## src/rtl/stack_controller_pkg.sv

```systemverilog
// rtl/stack_controller_pkg.sv - shared op codes and FSM state encodings for the operand stack
package stack_controller_pkg;

  // Request op codes, decoded identically by the CPU control FSM
  typedef enum logic [1:0] {
    STK_OP_DUP  = 2'b00,
    STK_OP_PUSH = 2'b01,
    STK_OP_POP  = 2'b10,
    STK_OP_POP2 = 2'b11
  } stk_op_e;

  // Sequencer states
  typedef enum logic [1:0] {
    STK_ST_IDLE   = 2'd0,
    STK_ST_CAP_B  = 2'd1,
    STK_ST_REFILL = 2'd2
  } stk_state_e;

endpackage

```

## src/rtl/stack_controller_if.sv

```systemverilog
// rtl/stack_controller_if.sv - request/response handshake between control FSM and stack
interface stack_controller_if #(
  parameter int DATA_W = 8
);
  import stack_controller_pkg::*;

  logic              req_valid;
  stk_op_e           req_op;
  logic [DATA_W-1:0] req_data;
  logic              req_ready;
  logic              rsp_valid;
  logic              rsp_err;
  logic [DATA_W-1:0] rsp_a;
  logic [DATA_W-1:0] rsp_b;

  // CPU control side
  modport master (
    output req_valid, req_op, req_data,
    input  req_ready, rsp_valid, rsp_err, rsp_a, rsp_b
  );

  // Stack controller side
  modport slave (
    input  req_valid, req_op, req_data,
    output req_ready, rsp_valid, rsp_err, rsp_a, rsp_b
  );

endinterface

```

## src/rtl/stack_controller.sv

```systemverilog
// rtl/stack_controller.sv - operand stack sequencer, TOS register plus external RAM (optional DUP via STACK_DUP_EN)
module stack_controller
  import stack_controller_pkg::*;
#(
  parameter int  DATA_W = 8,
  parameter int  DEPTH  = 16,
  localparam int AW     = $clog2(DEPTH)
) (
  input  logic              clk_i,
  input  logic              rst_ni,
  stack_controller_if.slave bus,
  input  logic              err_clr_i,
  output logic [AW:0]       count_o,
  output logic              full_o,
  output logic              empty_o,
  output logic              err_ovf_o,
  output logic              err_unf_o,
  output logic [AW-1:0]     mem_addr_o,
  output logic [DATA_W-1:0] mem_wdata_o,
  output logic              mem_we_o,
  output logic              mem_re_o,
  input  logic [DATA_W-1:0] mem_rdata_i
);

  localparam logic [AW:0]   SP_ONE   = (AW+1)'(1);
  localparam logic [AW:0]   SP_TWO   = (AW+1)'(2);
  localparam logic [AW:0]   CAPACITY = (AW+1)'(DEPTH + 1);
  localparam logic [AW-1:0] ADDR_ONE = AW'(1);
  localparam logic [AW-1:0] ADDR_TWO = AW'(2);

  stk_state_e        state_q, state_d;
  logic [AW:0]       sp_q, sp_d;
  logic [DATA_W-1:0] tos_q, tos_d;
  logic              tos_valid_q, tos_valid_d;
  logic [DATA_W-1:0] rsp_a_q, rsp_a_d;
  logic [DATA_W-1:0] rsp_b_q, rsp_b_d;
  logic              rsp_valid_q, rsp_valid_d;
  logic              rsp_err_q, rsp_err_d;
  logic              err_ovf_q, err_ovf_d;
  logic              err_unf_q, err_unf_d;

  logic              ovf_set, unf_set;
  logic              req_ready;
  logic [AW:0]       count;
  logic              full, empty;

  // A valid TOS implies every RAM entry below it is live, so count >= 1 <=> tos_valid
  assign count   = sp_q + (AW+1)'(tos_valid_q);
  assign full    = (count == CAPACITY);
  assign empty   = (count == '0);

  assign count_o   = count;
  assign full_o    = full;
  assign empty_o   = empty;
  assign err_ovf_o = err_ovf_q;
  assign err_unf_o = err_unf_q;

  assign bus.req_ready = req_ready;
  assign bus.rsp_valid = rsp_valid_q;
  assign bus.rsp_err   = rsp_err_q;
  assign bus.rsp_a     = rsp_a_q;
  assign bus.rsp_b     = rsp_b_q;

  // Next-state, datapath updates and combinational RAM strobes
  always_comb begin
    state_d     = state_q;
    sp_d        = sp_q;
    tos_d       = tos_q;
    tos_valid_d = tos_valid_q;
    rsp_a_d     = rsp_a_q;
    rsp_b_d     = rsp_b_q;
    rsp_valid_d = 1'b0;
    rsp_err_d   = 1'b0;
    ovf_set     = 1'b0;
    unf_set     = 1'b0;
    req_ready   = 1'b0;
    mem_addr_o  = '0;
    mem_wdata_o = '0;
    mem_we_o    = 1'b0;
    mem_re_o    = 1'b0;

    case (state_q)
      STK_ST_IDLE: begin
        // Held low while reset is asserted so nothing is accepted during reset
        req_ready = rst_ni;
        if (bus.req_valid && req_ready) begin
          rsp_valid_d = 1'b1;
          case (bus.req_op)
            STK_OP_PUSH: begin
              if (full) begin
                rsp_err_d = 1'b1;
                ovf_set   = 1'b1;
              end else begin
                if (tos_valid_q) begin
                  mem_we_o    = 1'b1;
                  mem_addr_o  = sp_q[AW-1:0];
                  mem_wdata_o = tos_q;
                  sp_d        = sp_q + SP_ONE;
                end
                tos_d       = bus.req_data;
                tos_valid_d = 1'b1;
              end
            end
            STK_OP_POP: begin
              if (!tos_valid_q) begin
                rsp_err_d = 1'b1;
                unf_set   = 1'b1;
              end else begin
                rsp_a_d = tos_q;
                if (sp_q != '0) begin
                  mem_re_o   = 1'b1;
                  mem_addr_o = sp_q[AW-1:0] - ADDR_ONE;
                  state_d    = STK_ST_REFILL;
                end else begin
                  tos_valid_d = 1'b0;
                end
              end
            end
            STK_OP_POP2: begin
              if (count < SP_TWO) begin
                rsp_err_d = 1'b1;
                unf_set   = 1'b1;
              end else begin
                // Response is deferred until the second operand is captured
                rsp_valid_d = 1'b0;
                mem_re_o    = 1'b1;
                mem_addr_o  = sp_q[AW-1:0] - ADDR_ONE;
                state_d     = STK_ST_CAP_B;
              end
            end
            STK_OP_DUP: begin
`ifdef STACK_DUP_EN
              if (!tos_valid_q) begin
                rsp_err_d = 1'b1;
                unf_set   = 1'b1;
              end else if (full) begin
                rsp_err_d = 1'b1;
                ovf_set   = 1'b1;
              end else begin
                mem_we_o    = 1'b1;
                mem_addr_o  = sp_q[AW-1:0];
                mem_wdata_o = tos_q;
                sp_d        = sp_q + SP_ONE;
              end
`else
              rsp_err_d = 1'b1;
`endif
            end
            default: rsp_err_d = 1'b1;
          endcase
        end
      end

      STK_ST_CAP_B: begin
        rsp_a_d     = tos_q;
        rsp_b_d     = mem_rdata_i;
        rsp_valid_d = 1'b1;
        sp_d        = sp_q - SP_ONE;
        if (sp_q >= SP_TWO) begin
          mem_re_o   = 1'b1;
          mem_addr_o = sp_q[AW-1:0] - ADDR_TWO;
          state_d    = STK_ST_REFILL;
        end else begin
          tos_valid_d = 1'b0;
          state_d     = STK_ST_IDLE;
        end
      end

      STK_ST_REFILL: begin
        tos_d   = mem_rdata_i;
        sp_d    = sp_q - SP_ONE;
        state_d = STK_ST_IDLE;
      end

      default: state_d = STK_ST_IDLE;
    endcase

    // A new error in the same cycle as a clear leaves the flag set
    err_ovf_d = ovf_set | (err_ovf_q & ~err_clr_i);
    err_unf_d = unf_set | (err_unf_q & ~err_clr_i);
  end

  // State and datapath registers; reset also abandons any RAM read in flight
  always_ff @(posedge clk_i or negedge rst_ni) begin
    if (!rst_ni) begin
      state_q     <= STK_ST_IDLE;
      sp_q        <= '0;
      tos_q       <= '0;
      tos_valid_q <= 1'b0;
      rsp_a_q     <= '0;
      rsp_b_q     <= '0;
      rsp_valid_q <= 1'b0;
      rsp_err_q   <= 1'b0;
      err_ovf_q   <= 1'b0;
      err_unf_q   <= 1'b0;
    end else begin
      state_q     <= state_d;
      sp_q        <= sp_d;
      tos_q       <= tos_d;
      tos_valid_q <= tos_valid_d;
      rsp_a_q     <= rsp_a_d;
      rsp_b_q     <= rsp_b_d;
      rsp_valid_q <= rsp_valid_d;
      rsp_err_q   <= rsp_err_d;
      err_ovf_q   <= err_ovf_d;
      err_unf_q   <= err_unf_d;
    end
  end

endmodule

```

## src/flat_wrapper.sv

```systemverilog
// flat-port wrapper written by rule: the top's interface ports become plain ports
module stack_controller_flat import stack_controller_pkg::*;
#(
  parameter int  DATA_W = 8,
  parameter int  DEPTH  = 16,
  localparam int AW     = $clog2(DEPTH)
)
  (clk_i, rst_ni, err_clr_i, count_o, full_o, empty_o, err_ovf_o, err_unf_o, mem_addr_o, mem_wdata_o, mem_we_o, mem_re_o, mem_rdata_i, bus_req_valid, bus_req_op, bus_req_data, bus_req_ready, bus_rsp_valid, bus_rsp_err, bus_rsp_a, bus_rsp_b);
  stack_controller_if #(.DATA_W(DATA_W)) bus_i ();
  input  logic clk_i;
  input  logic rst_ni;
  input  logic err_clr_i;
  output logic [AW:0] count_o;
  output logic full_o;
  output logic empty_o;
  output logic err_ovf_o;
  output logic err_unf_o;
  output logic [AW-1:0] mem_addr_o;
  output logic [DATA_W-1:0] mem_wdata_o;
  output logic mem_we_o;
  output logic mem_re_o;
  input  logic [DATA_W-1:0] mem_rdata_i;
  input wire logic [$bits(bus_i.req_valid)-1:0] bus_req_valid;
  input wire logic [$bits(bus_i.req_op)-1:0] bus_req_op;
  input wire logic [$bits(bus_i.req_data)-1:0] bus_req_data;
  output wire logic [$bits(bus_i.req_ready)-1:0] bus_req_ready;
  output wire logic [$bits(bus_i.rsp_valid)-1:0] bus_rsp_valid;
  output wire logic [$bits(bus_i.rsp_err)-1:0] bus_rsp_err;
  output wire logic [$bits(bus_i.rsp_a)-1:0] bus_rsp_a;
  output wire logic [$bits(bus_i.rsp_b)-1:0] bus_rsp_b;
  assign bus_i.req_valid = bus_req_valid;
  assign bus_i.req_op = bus_req_op;
  assign bus_i.req_data = bus_req_data;
  assign bus_req_ready = bus_i.req_ready;
  assign bus_rsp_valid = bus_i.rsp_valid;
  assign bus_rsp_err = bus_i.rsp_err;
  assign bus_rsp_a = bus_i.rsp_a;
  assign bus_rsp_b = bus_i.rsp_b;
  stack_controller #(.DATA_W(DATA_W), .DEPTH(DEPTH)) u_core (.clk_i(clk_i), .rst_ni(rst_ni), .bus(bus_i), .err_clr_i(err_clr_i), .count_o(count_o), .full_o(full_o), .empty_o(empty_o), .err_ovf_o(err_ovf_o), .err_unf_o(err_unf_o), .mem_addr_o(mem_addr_o), .mem_wdata_o(mem_wdata_o), .mem_we_o(mem_we_o), .mem_re_o(mem_re_o), .mem_rdata_i(mem_rdata_i));
endmodule
```

## config.mk

```make
export PLATFORM = ihp-sg13g2
export DESIGN_NAME = stack_controller_flat
export DESIGN_NICKNAME = d
export VERILOG_FILES = /design/src/rtl/stack_controller_pkg.sv /design/src/rtl/stack_controller_if.sv /design/src/rtl/stack_controller.sv /design/src/flat_wrapper.sv
export SDC_FILE = /design/constraint.sdc
export NUM_CORES = 1
export LEC_CHECK = 0
export BUFFER_PORTS_ARGS = -buffer_cell sg13g2_buf_2
export CAP_MARGIN = 20
export CORE_MARGIN = 20
export CORE_UTILIZATION = 31
export CTS_CLUSTER_DIAMETER = 200
export DETAILED_ROUTE_END_ITERATION = 8
export SYNTH_ARGS = -nofsm -noshare
export SYNTH_HDL_FRONTEND = slang
export SYNTH_SLANG_ARGS = --single-unit
export TNS_END_PERCENT = 30
```

## constraint.sdc

```tcl
create_clock -name clk_i -period 1.43 [get_ports clk_i]
set_input_delay 0.0715 -clock clk_i [delete_from_list [all_inputs] [get_ports clk_i]]
set_output_delay 0.0715 -clock clk_i [all_outputs]
set_load 0.01 [all_outputs]
```

==> results of run 1 <==
flip-flops by register name (all words and copies together) (netlist names):
register              flops
u_core.state_q            2
u_core.tos_valid_q        1
u_core.sp_q               5
u_core.err_unf_o          1
u_core.tos_q              8
u_core.err_ovf_o          1
u_core.bus.rsp_valid      1
u_core.bus.rsp_err        1
u_core.bus.rsp_b          8
u_core.bus.rsp_a          8
what timing repair did:
item,in CTS,in global routing
gates resized for setup,6,9
setup buffers,1,18
endpoints found under the setup margin,2,11
hold buffers,1,0
hold endpoints to repair,2,0
pin swaps,1,8
worst max-delay path, cell delays in order (launching register included):
cell and delay [ns]:
dfrbpq_2 0.20, or4_1 0.22, mux2_2 0.17, a21oi_2 0.13, nor3_2 0.08, or2_1 0.11
mux2_1 0.11, buf_2 0.08
layer usage:
layer | vias to the layer above | wire (um)
Metal2 | 816 | 4530
Metal4 | 0 | 188
Metal5 | - | 0
Metal1 | 912 | -
Metal3 | 38 | 3690
power by group through the flow:
stage                     registers, mW  logic (mW)  clock network, mW
after global routing               2.20        1.57              0.531
final                              2.16        1.44              0.482
after floorplan                    2.14       0.915                  0
after detailed placement           2.18        1.29                  0
after global placement             2.15        1.29                  0
after CTS                          2.17        1.31              0.492
cell usage in the layout (no fill, tap or decap), types with 4 or more instances in the layout:
cell,count
o21ai_1,16
buf_1,35
xnor2_1,10
and2_1,12
nand2b_1,5
nand3_1,8
dfrbpq_2,6
buf_4,11
mux2_1,34
nand2_1,11
inv_1,10
nor2_1,8
dfrbpq_1,30
buf_2,66
a21oi_1,4
nor3_2,4
through the flow:
| step | total power, mW | setup WS (ns) |
|---|---|---|
| 6_report | 4.07 | 0.0278 |
| 3_3_place_gp | 3.44 | 0.198 |
| 5_1_grt | 4.29 | -0.0352 |
| 3_5_place_dp | 3.46 | 0.202 |
| 2_1_floorplan | 3.06 | 0.277 |
| 4_1_cts | 3.97 | 0.0000857 |
layout make-up:
cell class | count | area, um2
Clock inverter | 4 | 21.8
Timing Repair Buffer | 104 | 898
Inverter | 7 | 39.9
Clock buffer | 9 | 131
Multi-Input combinational cell | 141 | 1720
Sequential cell | 36 | 1770
Fill cell | 750 | 6950
kinds of logic after synthesis:
family	Yosys count	synth area share, %
simple gates	68	17.1
flops	36	47.5
mux	35	17.2
compound gates	26	6.94
buf+inv	19	6.60
xor+xnor	12	4.69
how the worst max path moves through the flow:
stage,end,slack (ns)
6_report,mem_addr_o[1],0.03
5_1_grt,mem_addr_o[1],-0.04
4_1_cts,mem_addr_o[1],0.00009
3_5_place_dp,mem_addr_o[1],0.20
3_3_place_gp,u_core.sp_q[4],0.20
2_1_floorplan,u_core.sp_q[3],0.28
==> results.toml, run 1 <==
[route]
vias = 1766
drc = 0
wirelength_mm = 8.40
via_per_inst = 5.87
routedWlPerCell_um = 27.9
antenna_left = 0
drt_iter0_markers = 107
drtPass1Iterations = 4

[yosys]
ys_ff_latch = 36
synthesis.nets = 218
yosys.cell_count.top_type = "dfrbpq_1"
synth.area.top_cells = "dfrbpq_1 48%, mux2_1 17%, o21ai_1 3.9%"
syn_area_mm2 = 0.00371
synth_ff_type = "dfrbpq_1"
yosysTopAreaCell = "dfrbpq_1"
syn_avg_cell_area_um2 = 18.9
synth_cell_type_count = 33
seq_area_frac_synth_pct = 47.5
synthDominantCellAreaShare_pct = 47.5
yosysWarnings = 1
yosys-top-cells-count = "36 x dfrbpq_1, 34 x mux2_1, 16 x o21ai_1"
synth_cells = 196

[worst_setup_path]
r2r-start = "u_core.sp_q[2]"
path_class = "flop to output pin"
regToRegSetupSlack_ns = 0.23
cp-end-kind = "output pin"
reg2reg_depth = 7
crit_path_start = "u_core.sp_q[2]"
start_kind = "flop"
r2r_end = "u_core.tos_q[5]"
crit_fanout = 5
required_ns = 1.36
arrival_ns = 1.33

[place]
portBuffers = 63
dpl-instance-area_mm2 = 0.00423
placed_cells = 268
place_congestion = 0.483
dp_hpwl_mm = 6.42

[cells_and_area]
layout-drive-gt1-share_pct = 32.6
num_antenna_cells = 0
nNetsFinal = 321
final_cells = 301
syn_to_final_growth_pct = 23.6
final_util_pct = 39.8
finalInstanceArea_mm2 = 0.00459

[timing]
maxSlewHeadroom_pct = 89.1
fin_tns_setup_ns = 0
slew_viol_final = 0
final.period_utilization_pct = 98.1
rsz0062_at_grt = "yes"
max_freq_mhz = 713
tightest_slew_ns = 0.272
min_period_ns = 1.40
fanout_violations = 0
finalHoldViolations = 0
fin_skew_ns = 0.00945
finalSetupViolCount = 0
whs_ns = 0.0467

[clock_tree]
cts_num_sinks = 36
cts_tree = "built"
cts_buffers = 9
cts_buffer_depth = 2
h-tree-depth = 3
clk_pin_slew_worst_paths_ns = 0.05
clk_latency_ns = 0.23
root_buffer = "buf_4"

[min_path]
hold_path_depth = 2
hold_class = "input pin to flop"
hp-start = "mem_rdata_i[7]"
whs_endpoint = "u_core.bus.rsp_b[7]"

[floorplan]
fp.coreArea_mm2 = 0.0115
start_util_pct = 32.2
fp.dieW_um = 149
die_y_um = 149
pin_count = 64
nWellTaps = 0
row_count = 28
dieArea_mm2 = 0.0223

[global_route]
metal2_usage_pct = 13.0
metal4_usage_pct = 0
globalRouteTotalUtil_pct = 5.11
antenna_found_initial = 0
grt_start_max_net_pins = 9
metal3_usage_pct = 8.01
top_usage_layer = "Metal2"
grt_pass1_wl_mm = 12.3
grt_pass1_vias = 1810
gr-total-overflow = 0

[power]
pwr-share-comb_pct = 35.2
power_frac_seq_pct = 52.9
leakage_nw = 454
clockPowerShare_pct = 11.8
p_per_area_mw_per_mm2 = 888
ir_drop_v = 0.0117
swShare_pct = 27.6
switchingPower_mw = 1.12
p_int_mw = 2.95

[run]
maxCapViolCount = 0

[run_status]
status = "finished clean"
Power figures use the tool's default switching activity.
==> run 2, diff against run 1 <==
- CORE_UTILIZATION: 31 -> 50
- PLACE_DENSITY: unset -> 0.77
==> run 2 against run 1 <==
- global-route usage rose by 1.7 points
- clock power fell by 1%
- clock-buffer cell count did not move
- sequential power barely moved
- die area fell by 29%
- core utilization rose by 24 points
- sequential cell count did not move
- worst setup slack improved by 0.015 ns
- first-iteration DRC count fell by 27%
- power fell by 0.91%
- highest routed layer unchanged
==> results.toml, run 2 (same netlist as run 1, synthesis figures left out) <==
[cells_and_area]
final_common_cell = "buf_2"
num_antenna_cells = 0
mostFrequentLayoutCells = "64 x buf_2, 34 x mux2_1, 31 x dfrbpq_1"
syn_to_final_growth_pct = 22.3
layout-drive-gt1-share_pct = 32.8
nNetsFinal = 313

[worst_setup_path]
cp-end-kind = "output pin"
required_ns = 1.36
path_class = "flop to output pin"
crit_chain = "buf_8 -> nand2b_1 -> a21oi_1 -> a21oi_2 -> o21ai_1 -> a21oi_1 -> o21ai_1 -> buf_2"
arrival_ns = 1.32
start_kind = "flop"
cp_top_family = "compound AO/OA/AOI/OAI gates"
worst-path-buf-inv = 2
slowest_delay_ns = 0.26
crit_fanout = 6
crit_path_top_delay_cell = "dfrbpq_1"

[floorplan]
nWellTaps = 0
fp.coreArea_mm2 = 0.00715
row_count = 22
dieArea_mm2 = 0.0159
die_y_um = 126
start_util_pct = 52.0
pin_count = 64
fp.dieW_um = 126

[power]
p_per_area_mw_per_mm2 = 889
ir_drop_v = 0.0185
power_frac_seq_pct = 53.9
power.total_mw = 4.04
pwr-share-comb_pct = 34.3
p_int_mw = 2.94
swShare_pct = 27.3
switchingPower_mw = 1.10
clockPowerShare_pct = 11.8
leakage_nw = 189

[place]
portBuffers = 63
place_congestion = 0.517
dp_hpwl_mm = 6.19

[clock_tree]
clk_latency_ns = 0.22
cts_buffers = 9
clk_pin_slew_worst_paths_ns = 0.05
cts_num_sinks = 36
cts_buffer_depth = 2
h-tree-depth = 3
cts_tree = "built"
root_buffer = "buf_4"

[route]
vias = 1728
routedWlPerCell_um = 27.3
via_per_inst = 5.90
drtPass1Iterations = 4
drt_iter0_markers = 78
drc = 0
wirelength_mm = 7.99
antenna_left = 0

[timing]
slew_viol_final = 0
finalSetupViolCount = 0
fin_tns_setup_ns = 0
fin_skew_ns = 0.00976
fanout_violations = 0
finalHoldViolations = 0
final.period_utilization_pct = 97.0
min_period_ns = 1.39
max_freq_mhz = 721
tightest_slew_ns = 0.250
rsz0062_at_grt = "yes"
maxSlewHeadroom_pct = 90.0

[global_route]
antenna_found_initial = 0
globalRouteTotalUtil_pct = 6.77
grt_pass1_wl_mm = 11.7
gr-total-overflow = 0
grt_start_max_net_pins = 9
grt_pass1_vias = 1720

[run]
maxCapViolCount = 0

[min_path]
hold_class = "input pin to flop"

[run_status]
status = "finished clean"
[run 2: cell count changes in the layout (fill, tap and decap cells not counted), moves of 2 or more]
cell,change
buf_4,-2
buf_2,-2
nand2_1,-2
nand2_2,+2
buf_8,+2
buf_1,-6
[run 2: area by class of cell]
cell class,count,area (um2)
sequential,36,1770
inverter,7,39.9
clock buffer,9,131
clock inverter,4,21.8
timing repair buffer,96,855
multi-input combinational,141,1720
fill,379,2600
[run 2: final timing paths]
path	startpoint	to	slack, ns	cells after the start
worst min-delay path	mem_rdata_i[0]	u_core.bus.rsp_b[0]	0.05	2
min in group asynchronous	rst_ni	u_core.err_unf_o	0.07	1
max in group asynchronous	rst_ni	u_core.bus.rsp_b[2]	0.86	3
worst max register to register	u_core.tos_valid_q	u_core.tos_q[3]	0.14	7
worst min register to register	u_core.err_unf_o	u_core.err_unf_o	0.29	2
worst max-delay path	u_core.tos_valid_q	mem_addr_o[2]	0.04	8
[run 2: metal layers]
| layer | track usage (%) | wire length [um] | up-vias |
|---|---|---|---|
| Metal1 | - | - | 897 |
| Metal5 | 0 | 0 | - |
| Metal2 | 18.6 | 4420 | 786 |
| Metal3 | 9.65 | 3310 | 45 |
| Metal4 | 0 | 258 | 0 |
[run 2: timing repair]
action / 4_1_cts / 5_1_grt
setup endpoints to repair: 9 / 11
pin swaps: 2 / 8
endpoints found under the hold margin: 2 / 0
hold buffers: 1 / 0
setup buffers: 1 / 8
resized for setup: 3 / 10
[run 2: worst register-to-register path: stages, from the launching register on]
cell and delay, ns:
dfrbpq_1 0.24, xor2_1 0.14, nand3_1 0.08, buf_1 0.08
buf_1 0.10, a21oi_2 0.08, nor2_2 0.22, mux2_1 0.22
[run 2: power by group through the flow]
stage	Combinational, mW	Clock [mW]	Sequential (mW)
2_1_floorplan	0.915	0	2.14
3_3_place_gp	1.28	0	2.16
3_5_place_dp	1.30	0	2.17
4_1_cts	1.32	0.480	2.17
5_1_grt	1.50	0.526	2.21
6_report	1.38	0.476	2.18
[run 2: metrics by stage]
step,setup slack (ns),instance area (um2),utilization (%),instances,hold slack (ns)
floorplan,0.277,3710,-,196,0.143
global placement,0.199,4250,59.4,270,0.220
detailed placement,0.185,4250,59.4,270,0.224
CTS,-0.00493,4430,62.0,285,0.0476
global route,-0.0247,4540,63.6,293,0.0382
finish,0.0429,4540,63.6,293,0.0498
==> run 3, diff against run 2 <==
--- a/config.mk
+++ b/config.mk
@@ -13,2 +13,3 @@
 export DETAILED_ROUTE_END_ITERATION = 8
+export GPL_ROUTABILITY_DRIVEN = 0
 export PLACE_DENSITY = 0.77
--- a/constraint.sdc
+++ b/constraint.sdc
@@ -3,2 +3,2 @@
 set_output_delay 0.0715 -clock clk_i [all_outputs]
-set_load 0.01 [all_outputs]
+set_load 0.1 [all_outputs]
==> run 3 against run 2 <==
- the run now ends with setup timing unresolved
- cell area increased by 13%
- sequential share of layout area decreased by 4.5 points
- register-to-register slack improved by 0.04 ns
- sequential cell count unchanged
- critical path depth decreased by 1
- die area unchanged
- via count increased by 4.7%
- first-iteration DRC count increased by 82%
- clock-buffer cell count increased by 3
- power increased by 37%
- clock skew decreased by 0.0013 ns
- non-clock buffer count increased by 6
- critical path type unchanged
==> results.toml, run 3 (same netlist as run 1, synthesis figures left out) <==
[run_status]
status = "finished with violations"
failed_checks = "setup timing"

[worst_setup_path]
start_kind = "flop"
cp.depth = 7
r2r_end = "u_core.sp_q[3]"
regToRegSetupSlack_ns = 0.18
reg2reg_depth = 7
path_class = "flop to output pin"
crit_path_start = "u_core.tos_valid_q"
cp-end-kind = "output pin"
worst-path-buf-inv = 1
crit_top_cell = "o21ai_1"
crit_chain = "nand2_2 -> mux2_2 -> a21oi_2 -> o21ai_1 -> a21oi_1 -> o21ai_1 -> buf_16"
cp_top_family = "compound AO/OA/AOI/OAI gates"
crit_fanout = 6
arrival_ns = 1.42
crit_path_top_delay_cell = "dfrbpq_2"
endpoint = "mem_addr_o[2]"
required_ns = 1.36
slowest_delay_ns = 0.24
r2r-start = "u_core.tos_valid_q"

[timing]
maxSlewHeadroom_pct = 87.3
finalHoldViolations = 0
rsz0062_at_grt = "yes"
min_period_ns = 1.49
final.period_utilization_pct = 104
slew_viol_final = 0
layout_setup_ws_ns = -0.0577
max_freq_mhz = 672
fin_skew_ns = 0.00849
fin_tns_setup_ns = -0.0927
fanout_violations = 0
finalSetupViolCount = 3
tightest_slew_ns = 0.318

[floorplan]
row_count = 22
fp.coreArea_mm2 = 0.00715
nWellTaps = 0
dieArea_mm2 = 0.0159
start_util_pct = 52.0
fp.dieW_um = 126
die_y_um = 126
pin_count = 64

[cells_and_area]
finalInstanceArea_mm2 = 0.00513
final_util_pct = 71.8
num_antenna_cells = 0
nNetsFinal = 319
mostFrequentLayoutCells = "53 x buf_2, 33 x mux2_1, 32 x buf_1"
final_common_cell = "buf_2"
layout-drive-gt1-share_pct = 37.1
num-fill-cells = 321
syn_to_final_growth_pct = 38.3

[route]
vias = 1810
routedWlPerCell_um = 28.9
drc = 0
wirelength_mm = 8.73
drtPass1Iterations = 4
drt_iter0_markers = 142
antenna_left = 0
via_per_inst = 5.99

[min_path]
hp-start = "mem_rdata_i[6]"
hold_class = "input pin to flop"

[place]
dpl-instance-area_mm2 = 0.00477
dp_hpwl_mm = 6.61
portBuffers = 63

[global_route]
antenna_found_initial = 0
grt_pass1_vias = 1828
globalRouteTotalUtil_pct = 7.51
grt_start_max_net_pins = 9
gr-total-overflow = 0
grt_pass1_wl_mm = 13.0

[clock_tree]
clk_latency_ns = 0.23
cts_buffer_depth = 2
cts_num_sinks = 36
h-tree-depth = 3
clk_pin_slew_worst_paths_ns = 0.05
cts_buffers = 9
root_buffer = "buf_4"
cts_tree = "built"

[power]
p_per_area_mw_per_mm2 = 1080
ir_drop_v = 0.0148
leakage_nw = 176

[run]
maxCapViolCount = 0
run 3: changes by cell type in the layout (fill, tap and decap cells not counted), sizes merged:
cell / before / now
buf: 104 / 113
run 3: metal layers:
metal / vias to the layer above / wire [um] / global-route usage (%)
Metal5: - / 0 / 0
Metal1: 915 / - / -
Metal2: 828 / 4870 / 20.4
Metal3: 67 / 3480 / 10.8
Metal4: 0 / 386 / 0.0601
run 3: worst min-delay path by stage:
stage | end | slack, ns | cells past startpoint
2_1_floorplan | u_core.bus.rsp_err | 0.14 | 1
3_3_place_gp | u_core.err_ovf_o | 0.24 | 2
3_5_place_dp | u_core.err_ovf_o | 0.24 | 2
4_1_cts | u_core.err_unf_o | 0.004 | 2
5_1_grt | u_core.bus.rsp_b[6] | 0.03 | 2
6_report | u_core.bus.rsp_b[6] | 0.05 | 2
run 3: area by class of cell:
class,count,area (um2),share of cell area (%)
clock inverters,4,21.8,0.424
flip-flops and latches,36,1770,34.6
multi-input cells,141,1740,33.9
repair buffers,102,1400,27.3
inverters,7,43.5,0.848
clock buffers,12,152,2.97
run 3: timing repair:
action,4_1_cts,5_1_grt
setup buffers,7,6
hold buffers,0,1
endpoints found under the setup margin,5,9
pin swaps,8,4
hold endpoints to repair,0,1
gates resized for setup,9,9
run 3: worst reg2reg max path, stage by stage (launching register included):
cell	delay (ns)
dfrbpq_2	0.24
xor2_1	0.19
nand3_1	0.18
buf_1	0.13
nand3_1	0.07
a21oi_2	0.11
o21ai_1	0.08
xnor2_1	0.11
run 3: power breakdown:
| group | internal (mW) | switching [mW] | total [mW] |
|---|---|---|---|
| registers | 1.96 | 0.208 | 2.17 |
| logic | 0.861 | 2.00 | 2.86 |
| clock network | 0.262 | 0.249 | 0.512 |
| total | 3.09 | 2.46 | 5.54 |
run 3: metrics by stage:
step / total power [mW] / hold slack (ns) / worst slack [ns] / cells
after floorplan: 4.36 / 0.143 / -0.969 / 196
after global placement: 4.84 / 0.236 / 0.163 / 272
after detailed placement: 4.89 / 0.240 / 0.135 / 272
after CTS: 5.47 / 0.00365 / -0.0191 / 295
after global routing: 5.73 / 0.0344 / -0.114 / 302
final: 5.54 / 0.0460 / -0.0577 / 302
